==> src/rtl/weight_mem_pkg.sv <==
// weight_mem_pkg: FSM state type, round-robin picker and saturating adder for weight_mem_arbiter.
package weight_mem_pkg;

   typedef enum logic [2:0] {IDLE, RD_RESP, WB_ACK, RMW_RD, RMW_WR} state_t;

   localparam int MAX_CH = 8;

   // Returns {found, index}; lowest offset from ptr wins, wrapping at n channels.
   function automatic logic [3:0] rr_pick(input logic [MAX_CH-1:0] req, input logic [2:0] ptr, input int n);
      logic [3:0] r;
      logic [3:0] j;
      r = '0;
      for (int k = MAX_CH - 1; k >= 0; k--) begin
         j = {1'b0, ptr} + 4'(k);
         j = (j >= 4'(n)) ? j - 4'(n) : j;
         if (k < n && req[j[2:0]]) r = {1'b1, j[2:0]};
      end
      return r;
   endfunction

   function automatic logic signed [31:0] sat_add(input logic signed [31:0] a, input logic signed [31:0] b, input int w);
      logic signed [31:0] s, hi, lo;
      s = a + b;
      hi = (32'sd1 <<< (w - 1)) - 32'sd1;
      lo = -hi - 32'sd1;
      return (s > hi) ? hi : (s < lo) ? lo : s;
   endfunction

endpackage

==> src/rtl/weight_ram.sv <==
// weight_ram: single-port synchronous-read weight RAM, write-first, contents not reset.
module weight_ram #(
   parameter int ADDR_W = 4,
   parameter int DW = 8
) (
   input  logic              clk,
   input  logic              we,
   input  logic [ADDR_W-1:0] addr,
   input  logic [DW-1:0]     wdata,
   output logic [DW-1:0]     rdata
);

   logic [DW-1:0] mem [2**ADDR_W];

   always_ff @(posedge clk) begin
      if (we) mem[addr] <= wdata;
      rdata <= we ? wdata : mem[addr];
   end

endmodule

==> src/rtl/weight_mem_arbiter.sv <==
// weight_mem_arbiter: host-load / multi-channel round-robin weight memory controller.
// Define WMA_RMW_EN to turn write-backs into saturating read-modify-write updates.
module weight_mem_arbiter
   import weight_mem_pkg::*;
#(
   parameter int ADDR_W = 4,
   parameter int DW = 8,
   parameter int NCH = 2
) (
   input  logic                  clk,
   input  logic                  rst,
   input  logic                  phase_infer,
   input  logic                  host_we,
   input  logic [ADDR_W-1:0]     host_addr,
   input  logic [DW-1:0]         host_wdata,
   input  logic [NCH-1:0]        rd_req,
   input  logic [NCH*ADDR_W-1:0] rd_addr,
   output logic [NCH-1:0]        rd_valid,
   output logic [DW-1:0]         rd_data,
   input  logic [NCH-1:0]        wb_req,
   input  logic [NCH*ADDR_W-1:0] wb_addr,
   input  logic [NCH*DW-1:0]     wb_data,
   output logic [NCH-1:0]        wb_ack,
   output logic                  busy
);

   state_t            state;
   logic [2:0]        rd_ptr, wb_ptr, g_q;
   logic [ADDR_W-1:0] addr_q, ram_addr, rd_a, wb_a;
   logic [DW-1:0]     ram_wd, ram_q, wb_d;
   logic              ram_we;
   logic [3:0]        rd_pick, wb_pick;

   function automatic logic [2:0] nxt(input logic [2:0] g);
      return (g == 3'(NCH - 1)) ? 3'd0 : g + 3'd1;
   endfunction

   assign rd_pick = rr_pick(MAX_CH'(rd_req), rd_ptr, NCH);
   assign wb_pick = rr_pick(MAX_CH'(wb_req), wb_ptr, NCH);
   assign rd_a = rd_addr[rd_pick[2:0]*ADDR_W +: ADDR_W];
   assign wb_a = wb_addr[wb_pick[2:0]*ADDR_W +: ADDR_W];
   assign wb_d = wb_data[((state == IDLE) ? wb_pick[2:0] : g_q)*DW +: DW];

   // Responses are suppressed the moment the phase drops, not one cycle later.
   assign rd_valid = (state == RD_RESP && phase_infer) ? NCH'(1'b1) << g_q : '0;
   assign wb_ack = (state == WB_ACK && phase_infer) ? NCH'(1'b1) << g_q : '0;
   assign rd_data = (|rd_valid) ? ram_q : '0;
   assign busy = (state != IDLE);

`ifdef WMA_RMW_EN
   logic [DW-1:0] rmw_wd;
   assign rmw_wd = DW'(sat_add(32'(signed'(ram_q)), 32'(signed'(wb_d)), DW));
`endif

   always_comb begin
      ram_we = 1'b0;
      ram_addr = addr_q;
      ram_wd = wb_d;
      if (!phase_infer) begin
         ram_we = host_we;
         ram_addr = host_addr;
         ram_wd = host_wdata;
      end else if (state == IDLE) begin
         ram_addr = wb_pick[3] ? wb_a : rd_a;
`ifndef WMA_RMW_EN
         ram_we = wb_pick[3];
`endif
      end
`ifdef WMA_RMW_EN
      else if (state == RMW_WR) begin
         ram_we = 1'b1;
         ram_wd = rmw_wd;
      end
`endif
   end

   always_ff @(posedge clk) begin
      if (rst) begin
         state <= IDLE;
         rd_ptr <= '0;
         wb_ptr <= '0;
         g_q <= '0;
         addr_q <= '0;
      end else if (!phase_infer) begin
         state <= IDLE;
      end else begin
         case (state)
            IDLE: begin
               if (wb_pick[3]) begin
                  g_q <= wb_pick[2:0];
                  addr_q <= wb_a;
                  wb_ptr <= nxt(wb_pick[2:0]);
`ifdef WMA_RMW_EN
                  state <= RMW_RD;
`else
                  state <= WB_ACK;
`endif
               end else if (rd_pick[3]) begin
                  g_q <= rd_pick[2:0];
                  addr_q <= rd_a;
                  rd_ptr <= nxt(rd_pick[2:0]);
                  state <= RD_RESP;
               end
            end
`ifdef WMA_RMW_EN
            RMW_RD: state <= RMW_WR;
            RMW_WR: state <= WB_ACK;
`endif
            default: state <= IDLE;
         endcase
      end
   end

   weight_ram #(.ADDR_W(ADDR_W), .DW(DW)) u_ram (
      .clk(clk),
      .we(ram_we),
      .addr(ram_addr),
      .wdata(ram_wd),
      .rdata(ram_q)
   );

endmodule

==> config.mk <==
export PLATFORM = asap7
export DESIGN_NAME = weight_mem_arbiter
export DESIGN_NICKNAME = d
export VERILOG_FILES = /design/src/rtl/weight_mem_pkg.sv /design/src/rtl/weight_ram.sv /design/src/rtl/weight_mem_arbiter.sv
export SDC_FILE = /design/constraint.sdc
export NUM_CORES = 1
export LEC_CHECK = 0
export BUFFER_PORTS_ARGS = -buffer_cell BUFx4_ASAP7_75t_R
export CAP_MARGIN = 15
export CORE_MARGIN = 2
export CORE_UTILIZATION = 31
export CORNER = TC
export DETAILED_ROUTE_END_ITERATION = 7
export PLACE_DENSITY = 0.55
export SYNTH_ARGS = -nofsm -noshare
export SYNTH_HDL_FRONTEND = slang
export SYNTH_SLANG_ARGS = --single-unit
export TNS_END_PERCENT = 1
==> constraint.sdc <==
# times in ps, capacitances in fF
create_clock -name clk -period 470 [get_ports clk]
set_input_delay 70.5 -clock clk [delete_from_list [all_inputs] [get_ports clk]]
set_output_delay 70.5 -clock clk [all_outputs]
set_load 5 [all_outputs]
==> flow_summary_export.csv, run 1 <==
group,metric,value,unit
status,outcome,"completed",
die,fp.dieW,22.8,um
cells_and_area,fillers,1593,
critical_path,worstPathRequired,400,ps
timing,slew_violations,0,
yosys,netlist_area,109,um2
timing,tightestPinTransition,153,ps
yosys,synth_simple_gate_area_frac,0.230,
yosys,synth_xor_area_frac,0,
critical_path,reg2reg_depth,8,
cells_and_area,areaGrowthSynthToFinish,10.1,%
hold_path,hold_path_end,"rd_ptr[0]$_SDFFE_PP0P_",
timing,maxSlewHeadroom,0.522,
routing,drc_errors,0,
critical_path,critPathArrivalTime,389,ps
yosys,synth.distinct_cells,30,
critical_path,start_kind,"flip-flop",
yosys,yosysTopAreaCell,"DFFHQNx1",
clock_network,root_buffer,"BUFx4",
critical_path,r2r_end,"u_ram.mem[1][2]$_DFFE_PP_",
routing,vias,7181,
clock_network,clk_pin_slew,18,ps
global_routing,grt_max_degree,58,
cells_and_area,nNetsFinal,943,
critical_path,crit_type,"flip-flop to primary output",
yosys,yosysMostFrequentCell,"NAND2x1",
cells_and_area,antenna_cells,0,
yosys,synth_seq_cells,141,
yosys,synth_ff_type,"DFFHQNx1",
die,start_util,0.318,
hold_path,hp-start,"rst",
die,fp.dieArea,518,um2
critical_path,r2r_start,"wb_ptr[0]$_SDFFE_PP0P_",
yosys,synth_nets,903,
timing,whs,3.27,ps
die,dieHeight,22.8,um
clock_network,cts_buffers,17,
cells_and_area,drive_gt1_frac,0.437,
die,placementRows,68,
timing,hold_violations,0,
critical_path,r2r_setup_slack,62,ps
routing,wl_per_cell,2.25,um
yosys,syn_avg_cell_area,0.128,um2
yosys,synth_compound_area_frac,0.278,
die,ioPinCount,65,
yosys,netlist_instances,851,
global_routing,grt_usage,0.0547,
clock_network,cts_num_sinks,141,
critical_path,crit_slowest_cell,"DFFHQNx3",
clock_network,cts.htree.levels,4,
critical_path,path_max_fanout,9,
timing,fin_worst_skew,6.33,ps
timing,post-route-period-util,0.978,
pwr,leakage,106,nW
yosys,synthTopCellsByArea,"DFFHQNx1, OA21x2, NAND2x1",
yosys,synthArstFlopShare,0,
yosys,synthAdderAreaFrac,0,
global_routing,grt_pass1_wl,3.59,mm
clock_network,clock_latency,86,ps
routing,ant_nets,0,
pwr,ir_drop,4530,uV
clock_network,ctsHoldBuffers,0,
hold_path,hold_depth,2,
hold_path,min_path_type,"primary input to flip-flop",
routing,firstDrtPassIters,5,
placement,dpl_cell_area,113,um2
placement,io_buffers,64,
critical_path,end_kind,"primary output",
placement,place.gp.congestion,0.519,
routing,wirelength,2.34,mm
timing,timing.fmax,2180,MHz
clock_network,clockBufferDepth,2,
job,max_cap_violations,0,
timing,setup_viol,0,
pwr,power_density,14500,mW/mm2
global_routing,overflow,0,
routing,viasPerCell,6.90,
routing,drtIter0Drc,127,
timing,rsz0062_at_grt,"false",
yosys,synth_warnings,1,
die,core_area,343,um2
placement,hpwl,1.56,mm
global_routing,first_global_vias,6688,
timing,min_period,460,ps
yosys,yosysTopAreaCellShare,0.377,
cells_and_area,fin_area,120,um2
yosys,synth_comb_area_leader,"compound AO/OA/AOI/OAI gates",
yosys,ys_seq_area_frac,0.377,
critical_path,cpMostUsedCell,"OA21x2",
yosys,synthTopCellsByCount,"NAND2x1, OA21x2, DFFHQNx1",
critical_path,crit_chain,"BUFx12f, BUFx4f, AND2x2, AO21x1, OA21x2, OA21x2, INVx1, AND3x1, OA21x2, BUFx4",
clock_network,cts_tree,"done",
pwr,p_total,1.75,mW
timing,setup_tns,0,ps
critical_path,slowest_delay,72,ps
layout make-up:
cell class	instances	area [um2]	area share
clock inverters	8	0.904	0.00752
flip-flops and latches	141	41.1	0.342
inverters	69	3.22	0.0268
repair buffers	92	9.91	0.0825
well taps	136	3.97	0.0330
multi-input cells	570	55.5	0.462
clock buffers	24	5.51	0.0459
metal layers:
layer / up-vias / track usage / wire (um)
M2: 3904 / 0.130 / 1050
M5: 0 / 0.0100 / 29
M3: 292 / 0.102 / 1060
M7: - / 0 / 0
M4: 35 / 0.0247 / 205
M6: 0 / 0 / 0
M1: 2950 / - / -
state kept, by name, summed over array words and instances (netlist names), named ones only:
register   cells
addr_q         4
g_q            1
rd_ptr         1
state          2
u_ram.mem    128
wb_ptr         1
cell families after synthesis:
family	Yosys count
AOI/OAI and AO/OA	290
buffers and inverters	140
DFF	141
and+or+nand+nor	280
layout by cell type (no fill, tap or decap), types with 2 or more instances in the layout:
master / Yosys / layout
BUFx4: 0 / 65
OA211x2: 54 / 54
INVx3: 3 / 8
OA21x2: 158 / 158
AND4x1: 3 / 3
OR4x1: 9 / 9
BUFx3: 3 / 20
OR3x1: 21 / 21
BUFx24: 0 / 4
BUFx4f: 0 / 4
NAND2x1: 174 / 174
INVx2: 2 / 4
NOR2x1: 3 / 3
AO21x1: 51 / 51
INVx5: 1 / 2
OAI21x1: 12 / 12
OR5x1: 8 / 8
DFFHQNx1: 141 / 140
AO221x1: 4 / 4
AND2x2: 47 / 46
AOI21x1: 4 / 4
AND3x1: 12 / 12
AOI22x1: 2 / 2
BUFx12f: 16 / 3
BUFx10: 0 / 17
INVx1: 63 / 61
AO32x1: 3 / 3
critical path: cells and delay by family, from the launching register on:
kind / cells / cell delay (ps)
AOI/OAI and AO/OA: 4 / 93
buffers and inverters: 4 / 87
DFF: 1 / 72
and+or+nand+nor: 2 / 49
worst max-delay path by stage:
stage	startpoint	to	slack (ps)	depth (start not counted)
final	flip-flop	rd_data[7]	10	10
after global routing	flip-flop	rd_data[1]	0.6	10
after CTS	flip-flop	rd_data[4]	4	6
after floorplan	phase_infer	u_ram.mem[14][6]$_DFFE_PP_	103	11
after detailed placement	rd_req[0]	u_ram.mem[1][1]$_DFFE_PP_	39	9
after global placement	rd_req[0]	u_ram.mem[1][2]$_DFFE_PP_	46	9
timing repair:
item / 4_1_cts / 5_1_grt
gates cloned: 0 / 2
setup buffers: 1 / 1
gates resized for setup: 5 / 11
setup endpoints to repair: 8 / 8
pin swaps: 0 / 2
report_power, final:
part / internal, mW / switching (mW) / total (mW)
sequential: 0.651 / 0.117 / 0.768
combinational: 0.357 / 0.209 / 0.567
clock: 0.256 / 0.155 / 0.411
total: 1.26 / 0.481 / 1.75
through the flow:
| stage | instances | worst slack, ps | util |
|---|---|---|---|
| 6_report | 1040 | 10.4 | 0.350 |
| 3_3_place_gp | 1004 | 45.7 | 0.328 |
| 4_1_cts | 1037 | 3.57 | 0.348 |
| 5_1_grt | 1040 | 0.593 | 0.350 |
| 3_5_place_dp | 1004 | 39.5 | 0.328 |
| 2_1_floorplan | 851 | 103 | - |
No activity file was read; power rests on OpenSTA's default activity.
==> run 2, diff against run 1 <==
--- a/config.mk
+++ b/config.mk
@@ -5,6 +5,7 @@
 export SDC_FILE = /design/constraint.sdc
 export NUM_CORES = 1
 export LEC_CHECK = 0
+export ABC_AREA = 1
 export BUFFER_PORTS_ARGS = -buffer_cell BUFx4_ASAP7_75t_R
 export CAP_MARGIN = 15
 export CORE_MARGIN = 2
==> flow_summary_export.csv, run 2 <==
group,metric,value,unit
status,outcome,"completed",
cells_and_area,nNetsFinal,1205,
clock_network,cts_buffers,17,
yosys,syn_avg_cell_area,0.122,um2
pwr,p_total,1.74,mW
routing,firstDrtPassIters,4,
die,fp.dieW,24.9,um
critical_path,critPathArrivalTime,386,ps
critical_path,end_kind,"primary output",
yosys,synth.distinct_cells,29,
placement,hpwl,2.05,mm
yosys,synthArstFlopShare,0,
yosys,synthTopCellsByArea,"DFFHQNx1, AO21x1, NAND3x1",
yosys,synthAdderAreaFrac,0,
routing,drtIter0Drc,186,
cells_and_area,fillers,2084,
cells_and_area,largestRegisters,"u_ram.mem (128), addr_q (4), state (2)",
yosys,synth_xor_area_frac,0,
routing,vias,9320,
timing,timing.fmax,2190,MHz
global_routing,grt_pass1_wl,4.76,mm
routing,wl_m4,292,um
cells_and_area,areaGrowthSynthToFinish,9.35,%
die,dieHeight,24.9,um
timing,setup_tns,0,ps
global_routing,first_global_vias,8625,
cells_and_area,final_common_cell,"AO21x1",
clock_network,cts_num_sinks,141,
critical_path,worstPathRequired,400,ps
clock_network,cts_setup_buffers,0,
yosys,netlist_instances,1109,
yosys,synth_warnings,1,
pwr,ir_drop,3470,uV
timing,rsz0062_at_grt,"true",
yosys,yosysMostFrequentCell,"AO21x1",
yosys,synth_ff_type,"DFFHQNx1",
cells_and_area,top_register,"u_ram.mem",
clock_network,clk_pin_slew,16,ps
yosys,synth_comb_area_leader,"simple AND/OR/NAND/NOR gates",
timing,fin_worst_skew,8.38,ps
cells_and_area,utilization,0.347,
routing,ant_nets,0,
cells_and_area,largest_reg_flops,128,
routing,wl_m2,1.37,mm
die,placementRows,76,
global_routing,grt_max_degree,65,
critical_path,path_max_fanout,35,
yosys,netlist_area,136,um2
timing,hold_violations,0,
global_routing,overflow,0,
yosys,synth_simple_gate_area_frac,0.294,
yosys,yosysTopAreaCellShare,0.303,
placement,place.gp.congestion,0.541,
routing,drc_errors,0,
timing,timing.final.ws_setup,13.5,ps
cells_and_area,final_cell_mix,"AO21x1, INVx1, DFFHQNx1",
cells_and_area,drive_gt1_frac,0.157,
critical_path,start_kind,"flip-flop",
global_routing,grt_usage,0.0605,
pwr,leakage,110,nW
routing,wl_per_cell,2.35,um
routing,wl_m3,1.40,mm
yosys,synthTopCellsByCount,"AO21x1, INVx1, DFFHQNx1",
pwr,power_density,11700,mW/mm2
timing,setup_viol,0,
timing,tightestPinTransition,142,ps
die,fp.dieArea,622,um2
placement,pre_cts_ws,36.8,ps
yosys,synth_nets,1161,
timing,maxSlewHeadroom,0.556,
routing,wirelength,3.09,mm
timing,post-route-period-util,0.971,
cells_and_area,fin_area,149,um2
yosys,ys_seq_area_frac,0.303,
placement,dpl_cell_area,144,um2
routing,viasPerCell,7.08,
timing,slew_violations,0,
clock_network,clock_latency,89,ps
clock_network,clockBufferDepth,2,
cells_and_area,multi_input_area,77.6,um2
yosys,synth_compound_area_frac,0.278,
yosys,synth_seq_cells,141,
hold_path,min_path_type,"primary input to flip-flop",
clock_network,ctsHoldBuffers,0,
die,core_area,428,um2
critical_path,crit_type,"flip-flop to primary output",
yosys,yosysTopAreaCell,"DFFHQNx1",
job,max_cap_violations,0,
cells_and_area,antenna_cells,0,
clock_network,cts_tree,"done",
timing,min_period,457,ps
clock_network,cts_resized,1,
clock_network,cts.htree.levels,4,
clock_network,root_buffer,"BUFx4",
critical_path,r2r_setup_slack,77,ps
die,ioPinCount,65,
die,start_util,0.318,
cells_and_area,register_area,41.1,um2
placement,io_buffers,64,
## run 2: changes by cell type after synthesis, moves of 39 or more
cell	previous run	this run
OA21x2	158	4
AO21x1	51	178
INVx1	63	177
NAND2x1	174	83
AOI21x1	4	92
NOR2x1	3	79
NAND3x1	1	74
NOR3x1	0	67
OAI21x1	12	75
OA211x2	54	7
AND2x2	47	8
## run 2: stage by stage
step / hold slack [ps] / cells
after floorplan: 60.1 / 1109
after detailed placement: 62.4 / 1286
final: 27.2 / 1316
after CTS: 26.9 / 1316
after global routing: 26.4 / 1316
after global placement: 61.9 / 1286
## run 2: worst max-delay path: stages, from the launching register on
cell and delay [ps]:
DFFHQNx2 65, INVx4 26, BUFx10 39, AO21x1 31, AO21x1 23, AO21x1 22, AO21x1 26, AOI21x1 15
BUFx4 33
## run 2: metal layers
metal,global-route usage,vias to the layer above,share of wire
M1,-,3688,-
M2,0.149,5178,0.44
M3,0.114,426,0.45
M4,0.0227,28,0.095
M5,0.0103,0,0.0094
M6,0,0,0
M7,0,-,0
## run 2: final cells by class
cell class / count / share of cell area
clock inverter: 8 / 0.00452
clock buffer: 22 / 0.0284
tap: 152 / 0.0298
sequential: 141 / 0.277
timing repair buffer: 113 / 0.0823
multi-input combinational: 697 / 0.523
inverter: 183 / 0.0555
## run 2: kinds of logic after synthesis
family / after synthesis
AOI/OAI and AO/OA: 366
and+or+nand+nor: 331
buffers and inverters: 271
DFF: 141
## run 2: worst paths after layout
path,start,end,depth (start not counted)
min reg2reg,u_ram.mem[0][0]$_DFFE_PP_,u_ram.mem[0][0]$_DFFE_PP_,3
max,flip-flop,rd_data[6],8
min,phase_infer,flip-flop,4
max reg2reg,wb_ptr[0]$_SDFFE_PP0P_,u_ram.mem[1][1]$_DFFE_PP_,10
## run 2: report_power, final
part	total (mW)	switching (mW)	internal [mW]
logic	0.650	0.384	0.266
registers	0.745	0.0863	0.659
clock network	0.342	0.151	0.191
total	1.74	0.621	1.11
